==> config.mk <==
export PLATFORM = asap7
export DESIGN_NAME = sha256_msg_schedule
export DESIGN_NICKNAME = d
export VERILOG_FILES = /design/src/rtl/sha256_pkg.sv /design/src/rtl/adder_32b_param.sv /design/src/rtl/sha256_msg_schedule.sv
export SDC_FILE = /design/constraint.sdc
export NUM_CORES = 1
export LEC_CHECK = 0
export BUFFER_PORTS_ARGS = -buffer_cell BUFx2_ASAP7_75t_R
export CAP_MARGIN = 20
export CORE_MARGIN = 2
export CORE_UTILIZATION = 39
export CORNER = WC
export DETAILED_ROUTE_END_ITERATION = 12
export PLACE_DENSITY_LB_ADDON = 0.2
export SLEW_MARGIN = 20
export SYNTH_ARGS = -nofsm -noshare
export SYNTH_HDL_FRONTEND = slang
export SYNTH_SLANG_ARGS = --single-unit
export TNS_END_PERCENT = 1
==> constraint.sdc <==
# times in ps, capacitances in fF
create_clock -name i_clk -period 1650 [get_ports i_clk]
set_input_delay 0 -clock i_clk [delete_from_list [all_inputs] [get_ports i_clk]]
set_output_delay 0 -clock i_clk [all_outputs]
set_load 10 [all_outputs]
==> src/rtl/sha256_pkg.sv <==
// Shared types, sizing constants and sigma helpers for the SHA-256 message schedule.
// Both sigma functions use fixed bit-slice rotations so they reduce to pure wiring plus XOR.
package sha256_pkg;

  localparam int ROUNDS   = 64;
  localparam int WORDS_IN = 16;

  typedef enum logic [1:0] {
    ST_IDLE   = 2'd0,
    ST_LOAD   = 2'd1,
    ST_EXPAND = 2'd2,
    ST_DONE   = 2'd3
  } state_e;

  // ROTR7 ^ ROTR18 ^ SHR3
  function automatic logic [31:0] sigma0(input logic [31:0] x);
    return {x[6:0], x[31:7]} ^ {x[17:0], x[31:18]} ^ {3'b000, x[31:3]};
  endfunction

  // ROTR17 ^ ROTR19 ^ SHR10
  function automatic logic [31:0] sigma1(input logic [31:0] x);
    return {x[16:0], x[31:17]} ^ {x[18:0], x[31:19]} ^ {10'b00_0000_0000, x[31:10]};
  endfunction

endpackage

==> src/rtl/adder_32b_param.sv <==
// Plain ripple/inferred adder with carry in and carry out.
// Width is a parameter; the carry out is the bit above the sum.
module adder_32b_param #(
  parameter int WIDTH = 32
) (
  input  logic [WIDTH-1:0] i_a,
  input  logic [WIDTH-1:0] i_b,
  input  logic             i_carry,
  output logic [WIDTH-1:0] o_sum,
  output logic             o_carry
);

  // Extend every operand by one bit so the carry lands in the top bit
  assign {o_carry, o_sum} = {1'b0, i_a} + {1'b0, i_b} + {{WIDTH{1'b0}}, i_carry};

endmodule

==> src/rtl/sha256_msg_schedule.sv <==
// SHA-256 message schedule: loads 16 message words into a 16-slot sliding window,
// then streams W[0..63] with valid/ready handshaking, expanding new words on each transfer.
module sha256_msg_schedule #(
  parameter int ROUNDS   = 64,
  parameter int WORDS_IN = 16
) (
  input  logic        i_clk,
  input  logic        i_rst_n,
  input  logic        i_start,
  input  logic        i_word_valid,
  input  logic [31:0] i_word,
  output logic        o_word_ready,
  output logic        o_w_valid,
  input  logic        i_w_ready,
  output logic [31:0] o_w,
  output logic [5:0]  o_round,
  output logic        o_busy,
  output logic        o_done
);

  import sha256_pkg::*;

  state_e             state_r;
  state_e             state_next_s;
  logic [15:0][31:0]  win_r;
  logic [5:0]         t_r;
  logic [3:0]         load_cnt_r;
  logic               load_fire_s;
  logic               xfer_s;
  logic               word_ready_r;
  logic               w_valid_r;
  logic               busy_r;
  logic               done_r;

  logic [31:0]        s0_s;
  logic [31:0]        s1_s;
  logic [31:0]        sum_a_s;
  logic [31:0]        sum_b_s;
  logic [31:0]        w_new_s;
  logic [31:0]        shift_in_s;
  logic [2:0]         carry_unused_s;

  assign s0_s = sigma0(win_r[1]);
  assign s1_s = sigma1(win_r[14]);

  adder_32b_param #(.WIDTH(32)) u_add_s1_w9 (
    .i_a     (s1_s),
    .i_b     (win_r[9]),
    .i_carry (1'b0),
    .o_sum   (sum_a_s),
    .o_carry (carry_unused_s[0])
  );

  adder_32b_param #(.WIDTH(32)) u_add_s0_w0 (
    .i_a     (s0_s),
    .i_b     (win_r[0]),
    .i_carry (1'b0),
    .o_sum   (sum_b_s),
    .o_carry (carry_unused_s[1])
  );

  adder_32b_param #(.WIDTH(32)) u_add_final (
    .i_a     (sum_a_s),
    .i_b     (sum_b_s),
    .i_carry (1'b0),
    .o_sum   (w_new_s),
    .o_carry (carry_unused_s[2])
  );

  // Next-state decode plus the load/transfer strobes
  always_comb begin
    state_next_s = state_r;
    load_fire_s  = 1'b0;
    xfer_s       = 1'b0;
    case (state_r)
      ST_IDLE: begin
        if (i_start) begin
          state_next_s = ST_LOAD;
        end else begin
          state_next_s = ST_IDLE;
        end
      end
      ST_LOAD: begin
        if (i_word_valid) begin
          load_fire_s = 1'b1;
          if (load_cnt_r == 4'(WORDS_IN - 1)) begin
            state_next_s = ST_EXPAND;
          end else begin
            state_next_s = ST_LOAD;
          end
        end else begin
          state_next_s = ST_LOAD;
        end
      end
      ST_EXPAND: begin
        if (i_w_ready) begin
          xfer_s = 1'b1;
          if (t_r == 6'(ROUNDS - 1)) begin
            state_next_s = ST_DONE;
          end else begin
            state_next_s = ST_EXPAND;
          end
        end else begin
          state_next_s = ST_EXPAND;
        end
      end
      ST_DONE: begin
        state_next_s = ST_IDLE;
      end
      default: begin
        state_next_s = ST_IDLE;
      end
    endcase
  end

  // Slot 15 takes the incoming message word while loading, the expanded word otherwise
  always_comb begin
    shift_in_s = 32'h0000_0000;
    if (load_fire_s) begin
      shift_in_s = i_word;
    end else begin
      shift_in_s = w_new_s;
    end
  end

  // State register and output flags, registered from the next state so they align with it
  always_ff @(posedge i_clk) begin
    if (!i_rst_n) begin
      state_r      <= ST_IDLE;
      word_ready_r <= 1'b0;
      w_valid_r    <= 1'b0;
      busy_r       <= 1'b0;
      done_r       <= 1'b0;
    end else begin
      state_r      <= state_next_s;
      word_ready_r <= (state_next_s == ST_LOAD);
      w_valid_r    <= (state_next_s == ST_EXPAND);
      busy_r       <= (state_next_s == ST_LOAD) || (state_next_s == ST_EXPAND);
      done_r       <= (state_next_s == ST_DONE);
    end
  end

  // Sliding window: shift down one slot per accepted load word or per transfer
  always_ff @(posedge i_clk) begin
    if (!i_rst_n) begin
      win_r <= '0;
    end else if (load_fire_s || xfer_s) begin
      win_r <= {shift_in_s, win_r[15:1]};
    end
  end

  // Load count and round index; t is held at zero until expansion starts
  always_ff @(posedge i_clk) begin
    if (!i_rst_n) begin
      load_cnt_r <= 4'd0;
      t_r        <= 6'd0;
    end else begin
      if (state_r == ST_IDLE) begin
        load_cnt_r <= 4'd0;
      end else if (load_fire_s) begin
        load_cnt_r <= load_cnt_r + 4'd1;
      end
      if (state_r == ST_IDLE || state_r == ST_LOAD) begin
        t_r <= 6'd0;
      end else if (xfer_s) begin
        t_r <= t_r + 6'd1;
      end
    end
  end

  assign o_word_ready = word_ready_r;
  assign o_w_valid    = w_valid_r;
  assign o_busy       = busy_r;
  assign o_done       = done_r;
  assign o_w          = win_r[0];
  assign o_round      = t_r;

endmodule

=== Word level (Yosys, flattened, before mapping) ===
Index checks and enable logic that the tools add are counted.

* Register bits: 528
* Input bits: 37
* Output and inout port bits: 42
* Logic and storage cells: 58

* Add/sub/neg operators: 5
* Eq/ne operators: 8
* Muxes and demuxes: 11
* Bitwise gates (word level): 5
* Reduce and logical (&&, ||, !) cells: 6

{| class="wikitable"
|+ Operators by type and width
! operator !! number
|-
| $add A32 B32 Y32 || 3
|-
| $xor A32 B32 Y32 || 2
|-
| $mux W32 || 1
|-
| $xor A32 B22 Y32 || 1
|-
| $xor A32 B29 Y32 || 1
|-
| $eq A2 B2 Y1 const B || 4
|-
| $pmux W2 S4 || 1
|-
| $add A6 B1 Y6 const B || 1
|-
| $eq A6 B6 Y1 const B || 1
|-
| $mux W1 || 6
|-
| $mux W2 || 3
|-
| $add A4 B1 Y4 const B || 1
|-
| $eq A2 B1 Y1 const B || 2
|-
| $eq A4 B4 Y1 const B || 1
|-
| $reduce_or A2 Y1 || 2
|-
| $logic_or A1 B1 Y1 || 3
|-
| $logic_not A2 Y1 || 1
|-
| $not A1 Y1 || 1
|}

=== Depth between registers and ports, before layout ===
Gate-level depths: netlist of run 1.

* Depth in word-level cells: 6
* Depth in mapped cells: 18
* Gate-level depth less buffers: 18

=== Cells and area by module ===
A second synthesis of run 1 with hierarchy kept.

* Cells, all modules: 4023
* Area total of the unflattened synthesis: 477.728 µm²

{| class="wikitable"
|+ Modules (own cells, without submodules)
! module !! times used !! cells each !! area each (µm²) !! seq. area each (µm²)
|-
| sha256_msg_schedule || 1 || 3099 || 374.064 || 153.965
|-
| adder_32b_param || 3 || 308 || 34.555 || 0.000
|}

=== Least setup slack after synthesis of run 1 ===
No wires, ideal clock.

* Path type: reg-to-reg
* Start: register win_r[40] (netlist name)
* End: register win_r[509] (netlist name)
* Library setup time: 28.3 ps
* Arrival time: 930.7 ps
* Data required time: 1621.7 ps
* Setup slack: 691.0 ps
* Stages on the path, launching flop included: 19
* Path buffers: 0
* Period minus slack after synthesis: 959.0 ps
* Cells stage by stage: DFFHQNx1 -> XNOR2x2 -> XNOR2x2 -> FAx1 -> INVx1 -> FAx1 -> INVx1 -> NAND3x1 -> INVx1 -> FAx1 -> MAJx2 -> MAJx2 -> OA211x2 -> OA31x2 -> OA31x2 -> OR4x1 -> OA211x2 -> XNOR2x1 -> OA21x2

* Word-level cells in the longest chain between the ends: 5

{| class="wikitable"
|+ RTL lines
! item !! line !! RTL
|-
| start: declaration || sha256_msg_schedule.sv:25 || <nowiki>logic [15:0][31:0] win_r;</nowiki>
|-
| start signal: assignment || sha256_msg_schedule.sv:148 || <nowiki>win_r <= {shift_in_s, win_r[15:1]};</nowiki>
|-
| $xor A32 B32 Y32 || sha256_pkg.sv:17 || <nowiki>return {x[6:0], x[31:7]} ^ {x[17:0], x[31:18]} ^ {3'b000, x[31:3]};</nowiki>
|-
| $xor A32 B29 Y32 * || sha256_pkg.sv:17 ||
|-
| $add A32 B32 Y32 * (2 in series) || adder_32b_param.sv:14 || <nowiki>assign {o_carry, o_sum} = {1'b0, i_a} + {1'b0, i_b} + {{WIDTH{1'b0}}, i_carry};</nowiki>
|-
| $mux W32 * || sha256_msg_schedule.sv:119 || <nowiki>if (load_fire_s) begin</nowiki>
|}

Mark *: on every way between the ends. The rest lies on a longest branch, timed or not.
A chain may end at the register's enable or synchronous reset.

=== Worst setup path after layout of run 1 ===
* Start: register win_r[56] (netlist name)
* End: register win_r[509] (netlist name)

Same word-level chain as after synthesis.

==> results.toml, run 1 <==
[place]
place_inst = 3025
port_buffers = 78
hpwl_um = 5930
dpl_cell_area_um2 = 372
gp_congestion = 0.582

[worst_setup_path]
start_kind = "flip-flop"
r2r_end = "win_r[509]"
crit_type = "reg -> reg"
ff2ff_setup_slack_ps = 584
required_ps = 1789
critPathCaptureType = "flip-flop"
cp_max_fo = 7
r2r_start = "win_r[56]"
arrival_ps = 1204
worstRegToRegCells = 14

[clock_tree]
cts_buffer_depth = 3
cts_max_level = 1
postCtsSetupBuffers = 0
cts_sinks = 528
clock_latency_ps = 154
cts_tree = "built"
clk_pin_slew_ps = 26
numCtsBuffers = 30
cts-root-buf = "BUFx8"

[final_layout]
multi_input_area_um2 = 177
area_growth_pct = -2.27
design_area_um2 = 400
stdcell_count = 3233
drive_gt1_share_pct = 39.0
regArea_um2 = 154
fillers = 4879
fin_nets = 3010
antenna_cells = 0

[synth]
ys_types = 33
syn_avg_cell_area_um2 = 0.122
synth_nets = 3466
ys_ff_latch = 528
syn_inst = 3367
yosys_most_used_dff = "DFFHQNx1"
yosysSeqAreaShare_pct = 37.6
synthTopCellsByArea = "DFFHQNx1, OA211x2, BUFx2"
netlist_area_um2 = 409
yosys_warnings = 1
yosys.area.top_type = "DFFHQNx1"
netlist_top_cells_count = "BUFx2, INVx1, DFFHQNx1"
netlist.area_leader.share_pct = 37.6
yosysMostFrequentCell = "BUFx2"
async_reset_ff_share_pct = 0

[job]
drv_cap = 0

[timing]
post-route-period-util_pct = 64.6
fin_tns_setup_ps = 0
drv_slew = 0
whs_ps = 12.3
skew_ps = 22.6
hold_viol = 0
worst_slew_pin_slew_ps = 309
fmax_ghz = 0.938
finalSetupViolCount = 0
grt_setup_unrepaired = "false"
period_needed_ps = 1066
slew_headroom_pct = 3.56

[route]
vias = 25000
drt_wl_total_um = 8770
dr.pass1.iters = 4
ant_nets = 0
viasPerCell = 7.72
drc = 0
drtIter0Drc = 872
drt-wirelength-per-cell_um = 2.71

[floorplanning]
die_x_um = 36.4
dieArea_um2 = 1320
die_h_um = 36.4
num_rows = 119
core_area_um2 = 1040
ios = 79
start_util_pct = 39.4

[run_status]
status = "complete, no violations"

[grt]
grt_use_total_pct = 7.62
grt_pass1_vias = 22200
grt_remaining_overflow = 0
grt_start_max_net_pins = 143
grt_first_pass_wirelength_um = 13000

[hold_path]
whs_path_depth = 4
hold_path_class = "in -> reg"
min_to = "o_w[24]"
hp-start = "i_rst_n"

[pwr]
power_per_cell_area_nw_per_um2 = 2070
ir_worst_vdd_mv = 2.12
p_leak_nw = 5240
## kinds of logic (layout without fill, tap and decap cells)
group	count (synthesis)	count (layout)	synth area share [%]
xor+xnor	184	184	7.22
buf+inv	1287	855	19.1
simple gates	196	196	4.30
compound gates	1079	1079	27.7
fa+ha+maj	93	93	4.09
flops	528	528	37.6
## worst max path at each step
stage               startpoint         end
detailed placement   win_r[40]  win_r[509]
global route         win_r[51]  win_r[509]
finish               win_r[56]  win_r[509]
global placement     win_r[40]  win_r[509]
floorplan            win_r[40]  win_r[509]
CTS                  win_r[56]  win_r[509]
## sequential cells by signal (all words and copies together), names as in the netlist
register,cells
o_done,1
win_r,480
o_w,32
o_round,6
o_busy,1
load_cnt_r,4
state_r,2
o_w_valid,1
o_word_ready,1
## cell type report
cell class,instances,area share [%]
multi-input combinational,1552,44.3
clock inverter,8,0.230
inverter,541,5.92
clock buffer,48,3.34
tap,298,2.17
sequential,528,38.5
timing repair buffer,258,5.57
## timing repair
action                    4_1_cts  5_1_grt
hold endpoints to repair      129        0
hold buffers                  135        0
resized for setup               0        0
## where the power goes
part	total (mW)	switching (mW)	internal, mW
Combinational	0.247	0.121	0.123
Clock	0.244	0.107	0.137
Sequential	0.337	0.0107	0.325
Total	0.828	0.239	0.584
## routing by layer
metal	vias up	wire (µm)	global-route usage [%]	part of all wire [%]
M6	0	0	0	0
M4	82	623	1.22	7.1
M5	0	120	0.917	1.4
M1	9530	-	-	-
M2	14300	3800	19.4	43
M3	1095	4230	15.4	48
M7	-	0	0	0
## cells in the final DEF (no fill, tap or decap), types with 4 or more instances in the layout
master and n:
DFFHQNx1 528, BUFx3 7, XOR2x2 48, AOI211x1 11
AND2x2 40, AO21x1 477, BUFx5 11, INVx1 541
NOR2x1 15, BUFx2 228, BUFx10 6, OAI21x1 11
AND3x1 19, OA211x2 516, BUFx12f 4, BUFx8 4
MAJx2 31, OR3x1 10, AO221x1 4, NAND2x1 78
OR2x2 14, AND4x1 9, BUFx16f 33, INVx3 4
AOI21x1 9, FAx1 62, OR4x1 6, BUFx24 6
XNOR2x2 133, BUFx6f 4, OA21x2 36
## worst max-delay path: stages, from the launching register on
cell	delay, ps
DFFHQNx1	102
XNOR2x2	65
XNOR2x2	47
FAx1	96
FAx1	237
OA21x2	63
OR4x1	68
OA211x2	72
OA31x2	47
OA31x2	45
OR4x1	53
OA211x2	61
XNOR2x1	32
OA21x2	36
BUFx2	30
## through the flow
step	total power, mW	worst slack (ps)	utilization [%]
global placement	0.582	624	35.8
global route	0.851	545	38.6
floorplan	0.572	691	-
finish	0.828	584	38.6
detailed placement	0.584	621	35.9
CTS	0.828	593	38.2
(Power assumes the default switching activity.)
==> run 2: changes to the inputs <==
Clock period 1650 ps to 900 ps, I/O delays scaled along.
==> run 2 against run 1 <==
- the flow now finishes with violations (setup timing)
- combinational power is 92% higher
- non-clock buffer count increased by 90
- via count increased by 1.2%
- register-to-register slack got worse by 590 ps
- die area did not move
- utilization is 0.76 points higher
- global-route usage increased by 0.22 points
- hold slack gained 0.31 ps
- fmax increased by 18%
- final area is 2.0% higher
- wire length is 2.1% higher
==> results.toml, run 2 (synthesis results as in run 1) <==
[route]
drt_wl_total_um = 8960
vias = 25300
drc = 0
viasPerCell = 7.60
drtIter0Drc = 969
ant_nets = 0
drt-wirelength-per-cell_um = 2.70
dr.pass1.iters = 4

[final_layout]
fillers = 4878
largest_reg_flops = 480
fin_nets = 3100
antenna_cells = 0
design_area_um2 = 408
drive_gt1_share_pct = 40.8
area_growth_pct = -0.349
final_cell_mix = "INVx1, DFFHQNx1, OA211x2, AO21x1, BUFx2"
multi_input_area_um2 = 177
regArea_um2 = 154
final_common_cell = "INVx1"
largest_register = "win_r"

[worst_setup_path]
r2r_start = "win_r[51]"
r2r_end = "win_r[509]"
cp_slowest_stage_delay_ps = 86
setup.worst_path.start = "win_r[51]"
path_cells = "XNOR2x2, XNOR2x2, FAx1, INVx1, FAx1, INVx1, NAND3x1, INVx1, FAx1, MAJx2, MAJx2, OA211x2, OA31x2, OA31x2, OR4x1, OA211x2, XNOR2x1, OA21x2"
worstRegToRegCells = 18
crit_type = "reg -> reg"
critPathCaptureType = "flip-flop"
ff2ff_setup_slack_ps = -6
arrival_ps = 1050
endpoint = "win_r[509]"
start_kind = "flip-flop"
required_ps = 1045
crit_path_top_delay_cell = "DFFHQNx1"
cp_max_fo = 3

[timing]
period_needed_ps = 906
post-route-period-util_pct = 101
fmax_ghz = 1.10
fin_tns_setup_ps = -8.99
hold_viol = 0
worst_slack_ps = -5.51
grt_setup_unrepaired = "true"
worst_slew_pin_slew_ps = 240
slew_headroom_pct = 24.9
finalSetupViolCount = 3
drv_slew = 0
whs_ps = 12.6
skew_ps = 21.1

[grt]
grt_first_pass_wirelength_um = 13400
grt_pass1_vias = 22800
grt_remaining_overflow = 0
grt_use_total_pct = 7.84
grt_start_max_net_pins = 140

[clock_tree]
cts_sinks = 528
cts_tree = "built"
cts_buffer_depth = 3
numCtsBuffers = 30
clk_pin_slew_ps = 25
clock_latency_ps = 156
cts_max_level = 1
cts-root-buf = "BUFx8"

[hold_path]
hp-start = "i_word[1]"
hold_path_class = "in -> reg"

[floorplanning]
core_area_um2 = 1040
die_h_um = 36.4
die_x_um = 36.4
ios = 79
start_util_pct = 39.4
num_rows = 119
dieArea_um2 = 1320

[place]
dpl_cell_area_um2 = 379
hpwl_um = 6160
gp_congestion = 0.583
port_buffers = 78

[pwr]
p_leak_nw = 5370
ir_worst_vdd_mv = 2.18
power_per_cell_area_nw_per_um2 = 3740

[run_status]
status = "finished, violations left"
violations = "setup timing"

[job]
drv_cap = 0
run 2: changes by cell type in the layout (fill, tap and decap cells not counted), moves of 2 or more:
cell / before / now
BUFx2: 228 / 311
BUFx6f: 4 / 9
BUFx12f: 4 / 0
BUFx24: 6 / 8
BUFx3: 7 / 9
run 2: final cells by class:
| class | count | share of cell area [%] |
|---|---|---|
| clock buffer | 47 | 3.11 |
| clock inverter | 9 | 0.372 |
| inverter | 541 | 5.80 |
| multi-input combinational | 1552 | 43.4 |
| sequential | 528 | 37.7 |
| tap | 298 | 2.13 |
| timing repair buffer | 348 | 7.39 |
run 2: critical path: cells and delay by family (launching register included):
kind,cells,cell delay [ps]
adder cells (fa/ha/maj),5,268
XOR/XNOR,3,140
AND/OR/NAND/NOR,2,76
AO/OA/AOI/OAI,5,238
flip-flops,1,86
buffers and inverters,3,88
run 2: per-stage QoR:
step	setup WS, ps	total power, mW	util [%]	cells
finish	-5.51	1.53	39.3	3323
detailed placement	-54.8	1.09	36.6	3117
global route	-38.5	1.57	39.3	3323
global placement	-45.3	1.09	36.5	3115
floorplan	-44.9	1.04	-	3367
CTS	-4.04	1.53	38.9	3312
run 2: routing by layer:
metal / wire length, µm / global-route usage, % / share of wire [%]
M6: 0 / 0 / 0
M2: 3750 / 19.7 / 42
M4: 710 / 1.45 / 7.9
M7: 0 / 0 / 0
M3: 4370 / 15.9 / 49
M5: 116 / 0.923 / 1.3
run 2: report_power, final:
part	switching, mW	leakage, nW	internal, mW
sequential	0.0179	1410	0.595
combinational	0.229	3670	0.242
clock	0.198	288	0.239
run 2: how the worst min path moves through the flow:
stage | end | slack, ps | depth (start not counted)
after floorplan | win_r[496] | 42 | 3
after global placement | win_r[490] | 75 | 4
after detailed placement | win_r[490] | 76 | 4
after CTS | win_r[481] | 0.1 | 6
after global routing | win_r[481] | 4 | 6
final | win_r[481] | 13 | 6
run 2: what timing repair did:
action                     in CTS  in global routing
gates resized for setup         0                  3
setup endpoints to repair      21                 23
hold buffers                  133                  0
setup buffers                   6                  0
pin swaps                       5                  6
hold endpoints to repair      131                  0
==> run 3: changes to the inputs <==
Settings changed: CAP_MARGIN 20 to 10, CTS_BUF_LIST set to BUFx2_ASAP7_75t_R BUFx4_ASAP7_75t_R BUFx8_ASAP7_75t_R.
==> run 3 against run 2 <==
- the run still ends with setup timing unresolved
- setup slack got worse by 1.8 ps
- first-iteration DRC count decreased by 9.3%
- hold slack got worse by 1.3 ps
- sequential share of layout area decreased by 0.10 points
- via count increased by 1.2%
- critical path depth unchanged
- sequential power about the same
- flip-flop and latch count unchanged
- final cell count increased by 0.87%
- largest power group unchanged
==> results.toml, run 3 (synthesis results as in run 1) <==
[run_status]
status = "finished, violations left"
violations = "setup timing"

[route]
drtIter0Drc = 879
ant_nets = 0
drt_wl_total_um = 9010
drc = 0
drt-wirelength-per-cell_um = 2.69
dr.pass1.iters = 5
vias = 25600
viasPerCell = 7.63

[worst_setup_path]
crit_type = "reg -> reg"
arrival_ps = 1028
critPathCaptureType = "flip-flop"
start_kind = "flip-flop"
cp_max_fo = 3
required_ps = 1021

[floorplanning]
ios = 79
die_h_um = 36.4
die_x_um = 36.4
start_util_pct = 39.4
dieArea_um2 = 1320
core_area_um2 = 1040
num_rows = 119

[final_layout]
fillers = 4908
antenna_cells = 0
multi_input_area_um2 = 177
largest_reg_flops = 480
regArea_um2 = 154
stdcell_count = 3352
largest_register = "win_r"
final_common_cell = "INVx1"
area_growth_pct = -0.0748
drive_gt1_share_pct = 41.4
design_area_um2 = 409
fin_nets = 3101
final_cell_mix = "INVx1, DFFHQNx1, OA211x2, AO21x1, BUFx2"
final_util_pct = 39.4

[place]
gp_congestion = 0.583
preCtsSetupSlack_ps = -54.8
dpl_cell_area_um2 = 379
place_inst = 3117
port_buffers = 78
hpwl_um = 6160

[clock_tree]
cts-root-buf = "BUFx8"
numCtsBuffers = 69
cts_buffer_depth = 3
cts_tree = "built"
clock_latency_ps = 131
cts_sinks = 528
cts_max_level = 3
clk_pin_slew_ps = 22

[timing]
worst_slew_pin_slew_ps = 244
drv_slew = 0
fmax_ghz = 1.10
hold_viol = 0
period_needed_ps = 907
finalSetupViolCount = 2
grt_setup_unrepaired = "true"
slew_headroom_pct = 23.6
post-route-period-util_pct = 101
skew_ps = 10.4
whs_ps = 11.3
worst_slack_ps = -7.27

[hold_path]
hold_path_class = "in -> reg"

[grt]
grt_remaining_overflow = 0
grt_first_pass_wirelength_um = 13400
grt_start_max_net_pins = 140
grt_pass1_vias = 23000
grt_use_total_pct = 7.94

[job]
drv_cap = 0

[pwr]
p_leak_nw = 5360
power_per_cell_area_nw_per_um2 = 3840
ir_worst_vdd_mv = 1.78
## run 3: changes by cell type in the layout (fill, tap and decap cells not counted), moves of 2 or more
cell	delta
INVx4	+3
BUFx4f	-3
BUFx10	-5
BUFx8	+87
INVx2	+6
BUFx2	-21
BUFx24	-4
INVx5	-2
BUFx3	-2
BUFx16f	-27
## run 3: what timing repair did
item | 4_1_cts | 5_1_grt
hold buffers | 96 | 0
resized for setup | 0 | 1
hold endpoints to repair | 48 | 0
endpoints found under the setup margin | 20 | 14
pin swaps | 6 | 4
setup buffers | 5 | 0
## run 3: final timing paths
path | from | end | slack, ps | depth (start not counted)
setup / recovery | win_r[51] | win_r[509] | -7 | 18
hold / removal | i_word_valid | load_cnt_r[0] | 11 | 5
setup reg to reg | win_r[51] | win_r[509] | -7 | 18
hold reg to reg | load_cnt_r[3] | load_cnt_r[3] | 85 | 1
## run 3: layout make-up
| class | instances | share of cell area (%) |
|---|---|---|
| tap | 298 | 2.12 |
| multi-input combinational | 1552 | 43.3 |
| clock buffer | 110 | 4.21 |
| sequential | 528 | 37.6 |
| timing repair buffer | 310 | 6.69 |
| clock inverter | 13 | 0.221 |
| inverter | 541 | 5.79 |
## run 3: routing by layer
metal | GRT usage, % | wire (µm) | part of all wire, % | vias up
M4 | 1.80 | 704 | 7.8 | 139
M2 | 19.6 | 3800 | 42 | 14500
M6 | 0 | 0 | 0 | 0
M3 | 15.9 | 4350 | 48 | 1199
M5 | 1.26 | 153 | 1.7 | 0
M7 | 0 | 0 | 0 | -
M1 | - | - | - | 9738
## run 3: power breakdown
part	switching, mW	total [mW]	internal (mW)
Clock	0.200	0.484	0.284
Combinational	0.228	0.471	0.239
Sequential	0.0180	0.615	0.596
## run 3: critical path: stages (launching register included)
cell	delay, ps
DFFHQNx1	85
XNOR2x2	51
XNOR2x2	57
FAx1	61
INVx1	29
FAx1	80
INVx1	35
NAND3x1	23
INVx1	24
FAx1	33
MAJx2	49
MAJx2	45
OA211x2	58
OA31x2	43
OA31x2	43
OR4x1	52
OA211x2	58
XNOR2x1	32
OA21x2	36
## run 3: per-stage QoR
stage | power (mW) | setup TNS (ps)
2_1_floorplan | 1.04 | -98.3
3_3_place_gp | 1.09 | -237
3_5_place_dp | 1.09 | -361
4_1_cts | 1.57 | -10.3
5_1_grt | 1.62 | -191
6_report | 1.57 | -14.0
